==> src/rtl/mux_arbiter_if.sv <==
// Handshake bundle between two requesters, the mux_arbiter and the downstream consumer.
// The arbiter takes the master modport; the requester/consumer side takes slave.
interface mux_arbiter_if #(
   parameter int unsigned WIDTH = 8
);
   logic             req_a;
   logic [WIDTH-1:0] data_a;
   logic             ack_a;
   logic             req_b;
   logic [WIDTH-1:0] data_b;
   logic             ack_b;
   logic             select;
   logic [WIDTH-1:0] out;
   logic             out_valid;
   logic             out_ready;

   modport master (
      input  req_a, data_a, req_b, data_b, out_ready,
      output ack_a, ack_b, select, out, out_valid
   );

   modport slave (
      output req_a, data_a, req_b, data_b, out_ready,
      input  ack_a, ack_b, select, out, out_valid
   );
endinterface

==> src/rtl/mux_arbiter.sv <==
// Two-requester round-robin arbiter feeding one registered valid/ready output stream.
// Optional burst lock enabled by defining MUX_ARBITER_LOCK_EN (adds the lock input).
module mux_arbiter #(
   parameter int unsigned WIDTH = 8
) (
   input logic           clk,
   input logic           reset_n,
`ifdef MUX_ARBITER_LOCK_EN
   input logic           lock,
`endif
   mux_arbiter_if.master bus
);

   typedef enum logic [0:0] {StEmpty, StFull} state_e;

   state_e           state_q, state_d;
   logic             last_grant_q, last_grant_d;
   logic             select_q, select_d;
   logic [WIDTH-1:0] out_q, out_d;

   logic req_a_eff, req_b_eff;
   logic capture, winner;

`ifdef MUX_ARBITER_LOCK_EN
   logic lock_q, granted_q, lock_eff;

   // A lock rising before anything was ever granted has no owner yet, so it is ignored.
   assign lock_eff  = lock & (lock_q | (state_q == StFull) | granted_q);
   assign req_a_eff = bus.req_a & ~(lock_eff & last_grant_q);
   assign req_b_eff = bus.req_b & ~(lock_eff & ~last_grant_q);

   always_ff @(posedge clk or negedge reset_n) begin
      if (!reset_n) begin
         lock_q    <= 1'b0;
         granted_q <= 1'b0;
      end else begin
         lock_q <= lock;
         if (capture) granted_q <= 1'b1;
      end
   end
`else
   assign req_a_eff = bus.req_a;
   assign req_b_eff = bus.req_b;
`endif

   // Ties go to whoever was not served last; a lone request wins outright.
   assign winner  = (req_a_eff & req_b_eff) ? ~last_grant_q : req_b_eff;
   // Gated by reset_n so no ack escapes while reset is asserted.
   assign capture = reset_n & (req_a_eff | req_b_eff) & ((state_q == StEmpty) | bus.out_ready);

   always_comb begin
      state_d      = state_q;
      last_grant_d = last_grant_q;
      select_d     = select_q;
      out_d        = out_q;
      unique case (state_q)
         StEmpty: if (capture) state_d = StFull;
         StFull: begin
            if (capture)            state_d = StFull;
            else if (bus.out_ready) state_d = StEmpty;
         end
         default: state_d = StEmpty;
      endcase
      if (capture) begin
         last_grant_d = winner;
         select_d     = winner;
         out_d        = winner ? bus.data_b : bus.data_a;
      end
   end

   always_ff @(posedge clk or negedge reset_n) begin
      if (!reset_n) begin
         state_q      <= StEmpty;
         last_grant_q <= 1'b1;
         select_q     <= 1'b0;
         out_q        <= '0;
      end else begin
         state_q      <= state_d;
         last_grant_q <= last_grant_d;
         select_q     <= select_d;
         out_q        <= out_d;
      end
   end

   assign bus.ack_a     = capture & ~winner;
   assign bus.ack_b     = capture & winner;
   assign bus.select    = select_q;
   assign bus.out       = out_q;
   assign bus.out_valid = (state_q == StFull);

endmodule

==> src/flat_wrapper.sv <==
// flat-port wrapper written by rule: the top's interface ports become plain ports
module mux_arbiter_flat 
#(
   parameter int unsigned WIDTH = 8
)
  (clk, reset_n, bus_req_a, bus_data_a, bus_req_b, bus_data_b, bus_out_ready, bus_ack_a, bus_ack_b, bus_select, bus_out, bus_out_valid);
  mux_arbiter_if #(.WIDTH(WIDTH)) bus_i ();
  input logic clk;
  input logic reset_n;
  input wire logic [$bits(bus_i.req_a)-1:0] bus_req_a;
  input wire logic [$bits(bus_i.data_a)-1:0] bus_data_a;
  input wire logic [$bits(bus_i.req_b)-1:0] bus_req_b;
  input wire logic [$bits(bus_i.data_b)-1:0] bus_data_b;
  input wire logic [$bits(bus_i.out_ready)-1:0] bus_out_ready;
  output wire logic [$bits(bus_i.ack_a)-1:0] bus_ack_a;
  output wire logic [$bits(bus_i.ack_b)-1:0] bus_ack_b;
  output wire logic [$bits(bus_i.select)-1:0] bus_select;
  output wire logic [$bits(bus_i.out)-1:0] bus_out;
  output wire logic [$bits(bus_i.out_valid)-1:0] bus_out_valid;
  assign bus_i.req_a = bus_req_a;
  assign bus_i.data_a = bus_data_a;
  assign bus_i.req_b = bus_req_b;
  assign bus_i.data_b = bus_data_b;
  assign bus_i.out_ready = bus_out_ready;
  assign bus_ack_a = bus_i.ack_a;
  assign bus_ack_b = bus_i.ack_b;
  assign bus_select = bus_i.select;
  assign bus_out = bus_i.out;
  assign bus_out_valid = bus_i.out_valid;
  mux_arbiter #(.WIDTH(WIDTH)) u_core (.clk(clk), .reset_n(reset_n), .bus(bus_i));
endmodule
==> config.mk <==
export PLATFORM = ihp-sg13g2
export DESIGN_NAME = mux_arbiter_flat
export DESIGN_NICKNAME = d
export VERILOG_FILES = /design/src/rtl/mux_arbiter_if.sv /design/src/rtl/mux_arbiter.sv /design/src/flat_wrapper.sv
export SDC_FILE = /design/constraint.sdc
export NUM_CORES = 1
export LEC_CHECK = 0
export BUFFER_PORTS_ARGS = -buffer_cell sg13g2_buf_2
export CAP_MARGIN = 20
export CORE_AREA = 18 18 81 84
export DETAILED_ROUTE_END_ITERATION = 6
export DIE_AREA = 0 0 99 102
export PLACE_DENSITY = 0.46
export SLEW_MARGIN = 20
export SYNTH_ARGS = -nofsm -noshare
export SYNTH_HDL_FRONTEND = slang
export SYNTH_SLANG_ARGS = --single-unit
export TNS_END_PERCENT = 30
==> constraint.sdc <==
create_clock -name clk -period 2.1 [get_ports clk]
set_clock_uncertainty 0.2 [all_clocks]
set_input_delay 0.42 -clock clk [delete_from_list [all_inputs] [get_ports clk]]
set_output_delay 0.42 -clock clk [all_outputs]
set_load 0.01 [all_outputs]
==> impl_metrics.csv, run 1 <==
group,metric,value,unit
floorplan,die_x,99,um
detailed_routing,drc,0,
detailed_routing,wl_per_cell,27.7,um
detailed_routing,ant_nets,0,
setup_path,worstPathBufferInverterCount,2,
clock_tree,cts_setup_buffers,0,
job,maxCapViolCount,0,
power_and_ir_drop,internal_power,422,uW
synthesis,ys_seq_elements,11,
clock_tree,cts_max_level,1,
sta,worst_pin_slew,0.238,ns
placed_design,post_dp_cell_area,0.00124,mm^2
detailed_routing,totalWireLength,2160,um
setup_path,cp_common_cell,"buf_2",
setup_path,cp_slowest_stage_delay,0.14,ns
power_and_ir_drop,combPwrFrac,20.2,%
sta,finalSetupViolCount,0,
synthesis,avgSynthCellArea,23.7,um^2
power_and_ir_drop,p_switching,97.8,uW
setup_path,critical_path_class,"primary input to output pin",
power_and_ir_drop,p_seq_share,65.6,%
clock_tree,cts.sinks,11,
finish,finish.instance_area,0.00128,mm^2
clock_tree,clkSlewWorstSetupHoldPaths,0.07,ns
floorplan,rows,17,
synthesis,synthCells,41,
sta,slew-limit-headroom,90.5,%
setup_path,crit_arrival,1.01,ns
grt,grt_pass1_wl,3240,um
synthesis,synth_seq_area_share,55.5,%
grt,gr-total-overflow,0,
status,status,"complete, no violations",
synthesis,synth.area.top_cells,"dfrbpq_1 56%, mux2_1 30%, buf_8 2.4%, nand2b_1 1.9%, o21ai_1 1.9%",
detailed_routing,vias_per_cell,5.13,
placed_design,io_buffer_count,32,
grt,grtUsageTotal,3.11,%
min_path,holdPathStages,2,
placed_design,hpwlAfterDp,1820,um
clock_tree,numCtsBuffers,3,
sta,post-route-period-util,77.8,%
floorplan,taps,0,
clock_tree,cts_resized,0,
power_and_ir_drop,vdd_drop_max,1.69,mV
synthesis,synth_warnings,1,
clock_tree,worst_skew_pair.late_latency,0.16,ns
finish,final_common_cell,"buf_2",
sta,hold_viol,0,
grt,grt_max_degree,9,
setup_path,worst_setup_path_start_kind,"primary input",
floorplan,start_util,24.2,%
finish,area_delta_synth_final,31.6,%
min_path,hold_class,"register to register",
setup_path,crit_family,"simple AND/OR/NAND/NOR gates",
detailed_routing,first_pass_iters,4,
sta,finalSetupTns,0,ns
setup_path,cp_max_fo,6,
power_and_ir_drop,powerDensity,407,mW/mm^2
setup_path,critPathRequiredTime,1.48,ns
grt,grt_pass1_vias,482,
power_and_ir_drop,p_sw_share,18.8,%
synthesis,synth_nets,62,
power_and_ir_drop,p_leak,174,nW
sta,min_period,1.63,ns
sta,rsz0062_at_grt,"no",
setup_path,path_depth,5,
finish,fin_nets,100,
sta,fmax,612,MHz
clock_tree,root_buffer,"buf_2",
clock_tree,cts_tree,"built",
finish,diodes,0,
sta,final_max_slew_viol_count,0,
setup_path,reg2regPathDepth,4,
clock_tree,clk_path_buf_depth,2,
power_and_ir_drop,clock_power_share,14.1,%
detailed_routing,drtIter0Drc,26,
finish,fill_cells,281,
setup_path,end_kind,"output pin",
synthesis,netlist_area,971,um^2
finish,final_cell_mix,"35 x buf_2, 16 x mux2_1, 11 x dfrbpq_1, 3 x buf_1",
setup_path,cp_slowest_cell,"nand2b_1",
finish,drive_gt1_share,46.2,%
synthesis,yosysUniqueCellTypes,14,
grt,antenna_found_initial,0,
placed_design,gp_congestion,0.520,
setup_path,crit_chain,"buf_2 -> o21ai_1 -> nand2b_1 -> nor2_1 -> buf_2",
floorplan,die_area,0.0101,mm^2
floorplan,core,0.00401,mm^2
synthesis,synth_top_cell_area_share,55.5,%
synthesis,yosysTopAreaCell,"dfrbpq_1",
sta,drv_fanout,0,
floorplan,io_pins,33,
clock_tree,hold_buffers,0,
floorplan,fp.dieH,102,um
detailed_routing,vias,400,
==> power by group through the flow <==
| stage | Clock (mW) | Combinational [mW] | Sequential, mW |
|---|---|---|---|
| global route | 0.0856 | 0.116 | 0.345 |
| CTS | 0.0747 | 0.109 | 0.342 |
| global placement | 0 | 0.108 | 0.346 |
| detailed placement | 0 | 0.108 | 0.347 |
| floorplan | 0 | 0.0499 | 0.353 |
| finish | 0.0735 | 0.105 | 0.342 |
==> cell type report <==
| cell class | count | area, um^2 | share of cell area [%] |
|---|---|---|---|
| clock inverters | 1 | 5.44 | 0.426 |
| repair buffers | 35 | 312 | 24.4 |
| inverters | 2 | 12.7 | 0.994 |
| flip-flops and latches | 11 | 539 | 42.2 |
| multi-input cells | 26 | 381 | 29.8 |
| clock buffers | 3 | 27.2 | 2.13 |
==> final timing paths <==
path | start | endpoint | slack (ns)
worst min-delay path | u_core.last_grant_q | u_core.last_grant_q | 0.11
worst max register to register | u_core.last_grant_q | u_core.bus.out[0] | 0.87
min in group asynchronous | reset_n | u_core.bus.out[0] | 0.27
max in group asynchronous | reset_n | u_core.bus.out[7] | 1.16
worst min register to register | u_core.last_grant_q | u_core.last_grant_q | 0.11
worst max-delay path | reset_n | bus_ack_b | 0.47
==> state kept, by name, summed over array words and instances (netlist names) <==
name,count
u_core.bus.out,8
u_core.bus.out_valid,1
u_core.bus.select,1
u_core.last_grant_q,1
==> per-stage QoR <==
stage               instances  hold WS (ns)  util, %  setup WS (ns)  power [mW]
detailed placement         74        0.0994     31.0          0.477       0.455
global placement           74        0.0933     31.0          0.531       0.454
floorplan                  41        0.0716        -          0.652       0.402
CTS                        78         0.115     31.9          0.469       0.526
finish                     78         0.112     31.9          0.467       0.520
global route               78         0.129     31.9          0.378       0.546
==> cell families (layout without fill, tap and decap cells) <==
kind of cell    Yosys count  count (layout)  share of synthesized area, %
compound gates            4               4                          4.11
buf+inv                   4              41                          5.23
flops                    11              11                          55.5
mux                      16              16                          29.9
simple gates              6               6                          5.23
==> worst register-to-register path, stage by stage, from the launching register on <==
cell      delay, ns
dfrbpq_1       0.20
o21ai_1        0.14
buf_1          0.25
mux2_1         0.22
mux2_1         0.11
==> cells in the mapped netlist <==
cell,instances
inv_2,1
dfrbpq_1,11
nor2_1,1
o21ai_1,2
nand2b_1,2
mux2_1,16
nand2_1,1
buf_8,1
nor2b_1,1
and2_1,1
a21oi_1,1
a21o_1,1
buf_4,1
inv_1,1
==> layer usage <==
layer | track usage [%] | up-vias | routed length (um)
Metal5 | 0 | - | 0
Metal4 | 0 | 0 | 7
Metal3 | 5.17 | 4 | 919
Metal2 | 7.48 | 173 | 1230
Metal1 | - | 223 | -
(Power assumes the default switching activity.)
==> run 2: changes to the inputs <==
--- a/config.mk
+++ b/config.mk
@@ -5,12 +5,13 @@
 export SDC_FILE = /design/constraint.sdc
 export NUM_CORES = 1
 export LEC_CHECK = 0
+export ABC_AREA = 1
 export BUFFER_PORTS_ARGS = -buffer_cell sg13g2_buf_2
 export CAP_MARGIN = 20
 export CORE_AREA = 18 18 81 84
 export DETAILED_ROUTE_END_ITERATION = 6
 export DIE_AREA = 0 0 99 102
-export PLACE_DENSITY = 0.46
+export PLACE_DENSITY = 0.49
 export SLEW_MARGIN = 20
 export SYNTH_ARGS = -nofsm -noshare
 export SYNTH_HDL_FRONTEND = slang
==> constraint.sdc (replaced) <==
create_clock -name clk -period 1.6 [get_ports clk]
set_clock_uncertainty 0.2 [all_clocks]
set_input_delay 0.32 -clock clk [delete_from_list [all_inputs] [get_ports clk]]
set_output_delay 0.32 -clock clk [all_outputs]
set_load 0.01 [all_outputs]
==> run 2 against run 1 <==
  * Combinational power rose by 27%
  * Count of clock-buffer cells in the layout did not move
  * Global-route usage rose by 0.54 points
  * Critical path depth rose by 1
  * Largest cell class unchanged
  * Flip-flop and latch count did not move
  * Non-clock buffer count rose by 2
==> impl_metrics.csv, run 2 <==
group,metric,value,unit
clock_tree,cts.sinks,11,
synthesis,synth_most_common_cell,"nand2_1",
detailed_routing,drc,0,
placed_design,gp_congestion,0.499,
placed_design,hpwlAfterDp,2060,um
setup_path,r2r_end,"u_core.bus.out[5]",
floorplan,start_util,27.4,%
finish,fin_util,34.6,%
floorplan,taps,0,
placed_design,io_buffer_count,32,
clock_tree,worst_skew_pair.late_latency,0.17,ns
clock_tree,clk_path_buf_depth,2,
floorplan,die_area,0.0101,mm^2
synthesis,synth_seq_area_share,49.1,%
sta,post-route-period-util,86.3,%
grt,gr-total-overflow,0,
setup_path,cp_slowest_stage_delay,0.13,ns
status,status,"complete, no violations",
clock_tree,root_buffer,"buf_2",
detailed_routing,drtIter0Drc,21,
setup_path,cp_slowest_cell,"nor2_2",
synthesis,synth_nets,98,
synthesis,yosysTopAreaCell,"dfrbpq_1",
power_and_ir_drop,powerDensity,485,mW/mm^2
sta,worst_pin_slew,0.245,ns
detailed_routing,wl_per_cell,21.7,um
synthesis,yosysUniqueCellTypes,12,
finish,final_cell_mix,"41 x nand2_1, 35 x buf_2, 11 x dfrbpq_1, 8 x nand3_1, 6 x inv_1",
placed_design,pre_cts_ws,0.185,ns
synthesis,synthTopCellsByCount,"41 x nand2_1, 11 x dfrbpq_1, 8 x nand3_1, 5 x inv_1, 3 x o21ai_1",
setup_path,r2r-start,"u_core.bus.out_valid",
clock_tree,cts_tree,"built",
clock_tree,hold_buffers,0,
setup_path,cp_common_cell,"buf_2",
floorplan,fp.dieH,102,um
synthesis,synth_ff_type,"dfrbpq_1",
sta,setup_ws,0.218,ns
setup_path,crit_chain,"buf_2 -> o21ai_1 -> nor2_2 -> nand2b_1 -> inv_1 -> buf_2",
detailed_routing,first_pass_iters,4,
setup_path,critical_path_class,"primary input to output pin",
floorplan,io_pins,33,
sta,rsz0062_at_grt,"no",
grt,grt_pass1_wl,3830,um
sta,finalSetupViolCount,0,
clock_tree,numCtsBuffers,3,
clock_tree,cts_resized,0,
grt,grt_pass1_vias,611,
setup_path,worst_setup_path_start_kind,"primary input",
setup_path,r2r_slack,0.46,ns
grt,grt_max_degree,9,
setup_path,worstPathBufferInverterCount,3,
setup_path,critPathRequiredTime,1.08,ns
detailed_routing,vias_per_cell,4.84,
floorplan,core,0.00401,mm^2
floorplan,rows,17,
finish,fin_nets,138,
clock_tree,cts_setup_buffers,0,
sta,final_max_slew_viol_count,0,
synthesis,synth_top_cell_area_share,49.1,%
setup_path,endpoint,"bus_ack_b",
clock_tree,cts_max_level,1,
power_and_ir_drop,power,674,uW
finish,drive_gt1_share,33.6,%
sta,whs,0.102,ns
setup_path,end_kind,"output pin",
synthesis,synth.area.top_cells,"dfrbpq_1 49%, nand2_1 27%, nand3_1 6.6%, buf_16 4.1%, inv_1 2.5%",
sta,drv_fanout,0,
clock_tree,clkSlewWorstSetupHoldPaths,0.07,ns
power_and_ir_drop,p_leak,164,nW
finish,final_common_cell,"nand2_1",
detailed_routing,ant_nets,0,
finish,diodes,0,
setup_path,path_depth,6,
sta,finalSetupTns,0,ns
sta,hold_viol,0,
grt,grtUsageTotal,3.65,%
synthesis,synthCells,77,
detailed_routing,vias,562,
synthesis,avgSynthCellArea,14.3,um^2
synthesis,synth_warnings,1,
setup_path,reg2regPathDepth,7,
min_path,hold_class,"register to register",
job,maxCapViolCount,0,
finish,area_delta_synth_final,26.4,%
detailed_routing,totalWireLength,2510,um
synthesis,ys_seq_elements,11,
finish,largest_reg_flops,8,
grt,antenna_found_initial,0,
floorplan,die_x,99,um
sta,min_period,1.38,ns
setup_path,crit_arrival,0.86,ns
setup_path,crit_family,"simple AND/OR/NAND/NOR gates",
power_and_ir_drop,vdd_drop_max,4.73,mV
sta,slew-limit-headroom,90.2,%
setup_path,cp-startpoint,"bus_req_b",
min_path,holdPathStages,2,
sta,fmax,724,MHz
synthesis,netlist_area,0.00110,mm^2
setup_path,cp_max_fo,6,
## run 2: cell types whose count changed after synthesis, sizes merged
cell,change
nor2,+1
and2,-1
a21oi,-1
a21o,-1
inv,+4
nand3,+8
o21ai,+1
mux2,-16
nor2b,-1
nand2,+42
## run 2: worst min-delay path by stage
stage / endpoint / slack (ns) / from
2_1_floorplan: u_core.last_grant_q / 0.09 / u_core.last_grant_q
3_3_place_gp: u_core.bus.out[2] / 0.08 / u_core.bus.out[2]
3_5_place_dp: u_core.bus.out[7] / 0.08 / u_core.bus.out[7]
4_1_cts: u_core.bus.out[7] / 0.11 / u_core.bus.out[7]
5_1_grt: u_core.bus.out[3] / 0.12 / u_core.bus.out[3]
6_report: u_core.bus.out[7] / 0.10 / u_core.bus.out[7]
## run 2: per-layer routing
metal   track usage, %  part of all wire (%)  up-vias  routed length, um
Metal5               0                     0        -                  0
Metal4               0                  0.96        0                 24
Metal3            4.98                    37        6                942
Metal2            10.2                    62      233               1550
Metal1               -                     -      323                  -
## run 2: cell families after synthesis
logic type | Yosys count | share of synthesized area [%]
AOI/OAI and AO/OA | 3 | 2.48
and+or+nand+nor | 55 | 39.0
DFF | 11 | 49.1
buffers and inverters | 8 | 9.42
## run 2: worst reg2reg max path: cells and delay by family (launching register included)
family                 cells  stage delay, ns
buffers and inverters      3            0.37
DFF                        1            0.19
and+or+nand+nor            4            0.28
## run 2: where the power goes
group	total (mW)	internal, mW	switching, mW
logic	0.133	0.0622	0.0704
registers	0.441	0.428	0.0136
clock network	0.0996	0.0394	0.0601
total	0.674	0.529	0.144
## run 2: layout make-up
class / count / area (um^2)
fill: 296 / 2620
multi-input combinational: 58 / 455
clock inverter: 1 / 5.44
timing repair buffer: 37 / 327
clock buffer: 3 / 27.2
inverter: 6 / 34.5
sequential: 11 / 539
## run 2: stage by stage
step / cell area [um^2] / instances
4_1_cts: 1390 / 116
3_3_place_gp: 1360 / 112
6_report: 1390 / 116
3_5_place_dp: 1360 / 112
5_1_grt: 1390 / 116
2_1_floorplan: 1100 / 77
==> run 3: changes to the inputs <==
--- a/config.mk
+++ b/config.mk
@@ -8,11 +8,13 @@
 export ABC_AREA = 1
 export BUFFER_PORTS_ARGS = -buffer_cell sg13g2_buf_2
 export CAP_MARGIN = 20
-export CORE_AREA = 18 18 81 84
+export CELL_PAD_IN_SITES_DETAIL_PLACEMENT = 1
+export CELL_PAD_IN_SITES_GLOBAL_PLACEMENT = 1
+export CORE_AREA = 20 20 83 86
 export DETAILED_ROUTE_END_ITERATION = 6
-export DIE_AREA = 0 0 99 102
-export PLACE_DENSITY = 0.49
-export SLEW_MARGIN = 20
+export DIE_AREA = 0 0 103 106
+export PLACE_DENSITY = 0.64
+export SLEW_MARGIN = 10
 export SYNTH_ARGS = -nofsm -noshare
 export SYNTH_HDL_FRONTEND = slang
 export SYNTH_SLANG_ARGS = --single-unit
==> run 3 against run 2 <==
  * Cell count stayed put
  * Clock power is 1% lower
  * Power is 0.36% higher
  * Setup slack worse by 0.033 ns
  * Register-to-register slack better by 0.06 ns
  * Core utilization is 2.2 points higher
  * Critical path type unchanged
  * Largest cell class unchanged
  * Highest routed layer unchanged
==> impl_metrics.csv, run 3 (same netlist as run 2, synthesis figures left out) <==
group,metric,value,unit
status,status,"complete, no violations",
detailed_routing,first_pass_iters,4,
floorplan,rows,16,
finish,drive_gt1_share,34.5,%
job,maxCapViolCount,0,
min_path,hold_class,"register to register",
detailed_routing,metal4_length,2,um
power_and_ir_drop,p_leak,144,nW
clock_tree,hold_buffers,0,
grt,gr-total-overflow,0,
grt,antenna_found_initial,0,
setup_path,cp_slowest_stage_delay,0.15,ns
detailed_routing,drtIter0Drc,8,
floorplan,die_x,103,um
clock_tree,cts_resized,0,
clock_tree,cts_setup_buffers,0,
finish,fin_nets,138,
detailed_routing,maxUsedRoutingLayer,"Metal4",
sta,hold_viol,0,
detailed_routing,wl_per_cell,24.1,um
floorplan,die_area,0.0109,mm^2
placed_design,gp_congestion,0.507,
clock_tree,worst_skew_pair.late_latency,0.17,ns
clock_tree,cts_max_level,1,
placed_design,hpwlAfterDp,2340,um
finish,largest_reg_flops,8,
placed_design,io_buffer_count,32,
detailed_routing,vias,567,
sta,finalSetupTns,0,ns
detailed_routing,wl_metal2,1510,um
finish,diodes,0,
sta,drv_fanout,0,
power_and_ir_drop,vdd_drop_max,2.98,mV
floorplan,core,0.00377,mm^2
setup_path,end_kind,"output pin",
floorplan,fp.dieH,106,um
detailed_routing,ant_nets,0,
clock_tree,clkSlewWorstSetupHoldPaths,0.06,ns
detailed_routing,vias_per_cell,4.89,
finish,final_common_cell,"nand2_1",
detailed_routing,totalWireLength,2800,um
setup_path,critical_path_class,"primary input to output pin",
clock_tree,cts.sinks,11,
setup_path,cp_slowest_cell,"nor2_2",
sta,fmax,707,MHz
sta,slew-limit-headroom,92.1,%
setup_path,cp_common_cell,"buf_2",
finish,fill_cells,294,
sta,final_max_slew_viol_count,0,
placed_design,post_dp_cell_area,0.00136,mm^2
grt,grt_pass1_wl,4420,um
setup_path,crit_arrival,0.89,ns
clock_tree,cts_tree,"built",
floorplan,taps,0,
sta,post-route-period-util,88.4,%
detailed_routing,drc,0,
setup_path,cp_max_fo,7,
power_and_ir_drop,power,676,uW
finish,final_cell_mix,"41 x nand2_1, 36 x buf_2, 11 x dfrbpq_1, 8 x nand3_1, 6 x inv_1",
grt,grt_pass1_vias,651,
clock_tree,numCtsBuffers,3,
finish,area_delta_synth_final,26.6,%
setup_path,crit_chain,"buf_2 -> o21ai_1 -> nor2_2 -> nand2_1 -> inv_1 -> buf_2",
finish,finish.instance_area,0.00139,mm^2
clock_tree,root_buffer,"buf_2",
floorplan,start_util,29.1,%
grt,grt_max_degree,9,
grt,grtUsageTotal,3.93,%
detailed_routing,metal3WireLength,1280,um
clock_tree,clk_path_buf_depth,2,
sta,finalSetupViolCount,0,
setup_path,crit_family,"simple AND/OR/NAND/NOR gates",
setup_path,critPathRequiredTime,1.08,ns
setup_path,worstPathBufferInverterCount,3,
sta,worst_pin_slew,0.199,ns
sta,min_period,1.41,ns
sta,rsz0062_at_grt,"no",
power_and_ir_drop,powerDensity,486,mW/mm^2
floorplan,io_pins,33,
setup_path,worst_setup_path_start_kind,"primary input",
## run 3: worst paths after layout
kind                                      start                    to  slack [ns]  cells after the start
max                                   bus_req_b             bus_ack_a        0.19                      6
max in group asynchronous               reset_n     u_core.bus.out[1]        0.77                      2
min in group asynchronous               reset_n  u_core.bus.out_valid        0.16                      1
max reg2reg                u_core.bus.out_valid     u_core.bus.out[0]        0.52                      7
min                           u_core.bus.out[6]     u_core.bus.out[6]        0.10                      2
min reg2reg                   u_core.bus.out[6]     u_core.bus.out[6]        0.10                      2
## run 3: final cells by class
type | count | area [um^2] | area share, %
clock buffer | 3 | 27.2 | 1.96
clock inverter | 1 | 5.44 | 0.392
inverter | 6 | 34.5 | 2.48
multi-input combinational | 58 | 455 | 32.8
sequential | 11 | 539 | 38.8
timing repair buffer | 37 | 328 | 23.6
## run 3: per-stage QoR
stage	setup slack [ns]	instances	util, %	hold WS, ns
6_report	0.185	116	36.8	0.101
5_1_grt	0.131	116	36.8	0.127
4_1_cts	0.186	116	36.8	0.108
3_5_place_dp	0.189	112	36.0	0.0867
3_3_place_gp	0.212	112	36.0	0.0855
2_1_floorplan	0.377	77	-	0.0909
## run 3: routing by layer
metal / up-vias / global-route usage (%)
Metal1: 324 / -
Metal5: - / 0
Metal4: 0 / 0
Metal3: 2 / 6.25
Metal2: 241 / 10.0
## run 3: power by group
| part | internal [mW] | total (mW) | switching (mW) |
|---|---|---|---|
| combinational | 0.0627 | 0.136 | 0.0737 |
| clock | 0.0394 | 0.0986 | 0.0591 |
| sequential | 0.428 | 0.441 | 0.0132 |
## run 3: worst min-delay path, cell delays in order (launching register included)
cell,delay (ns)
dfrbpq_1,0.19
nand2_1,0.04
nand2_1,0.04
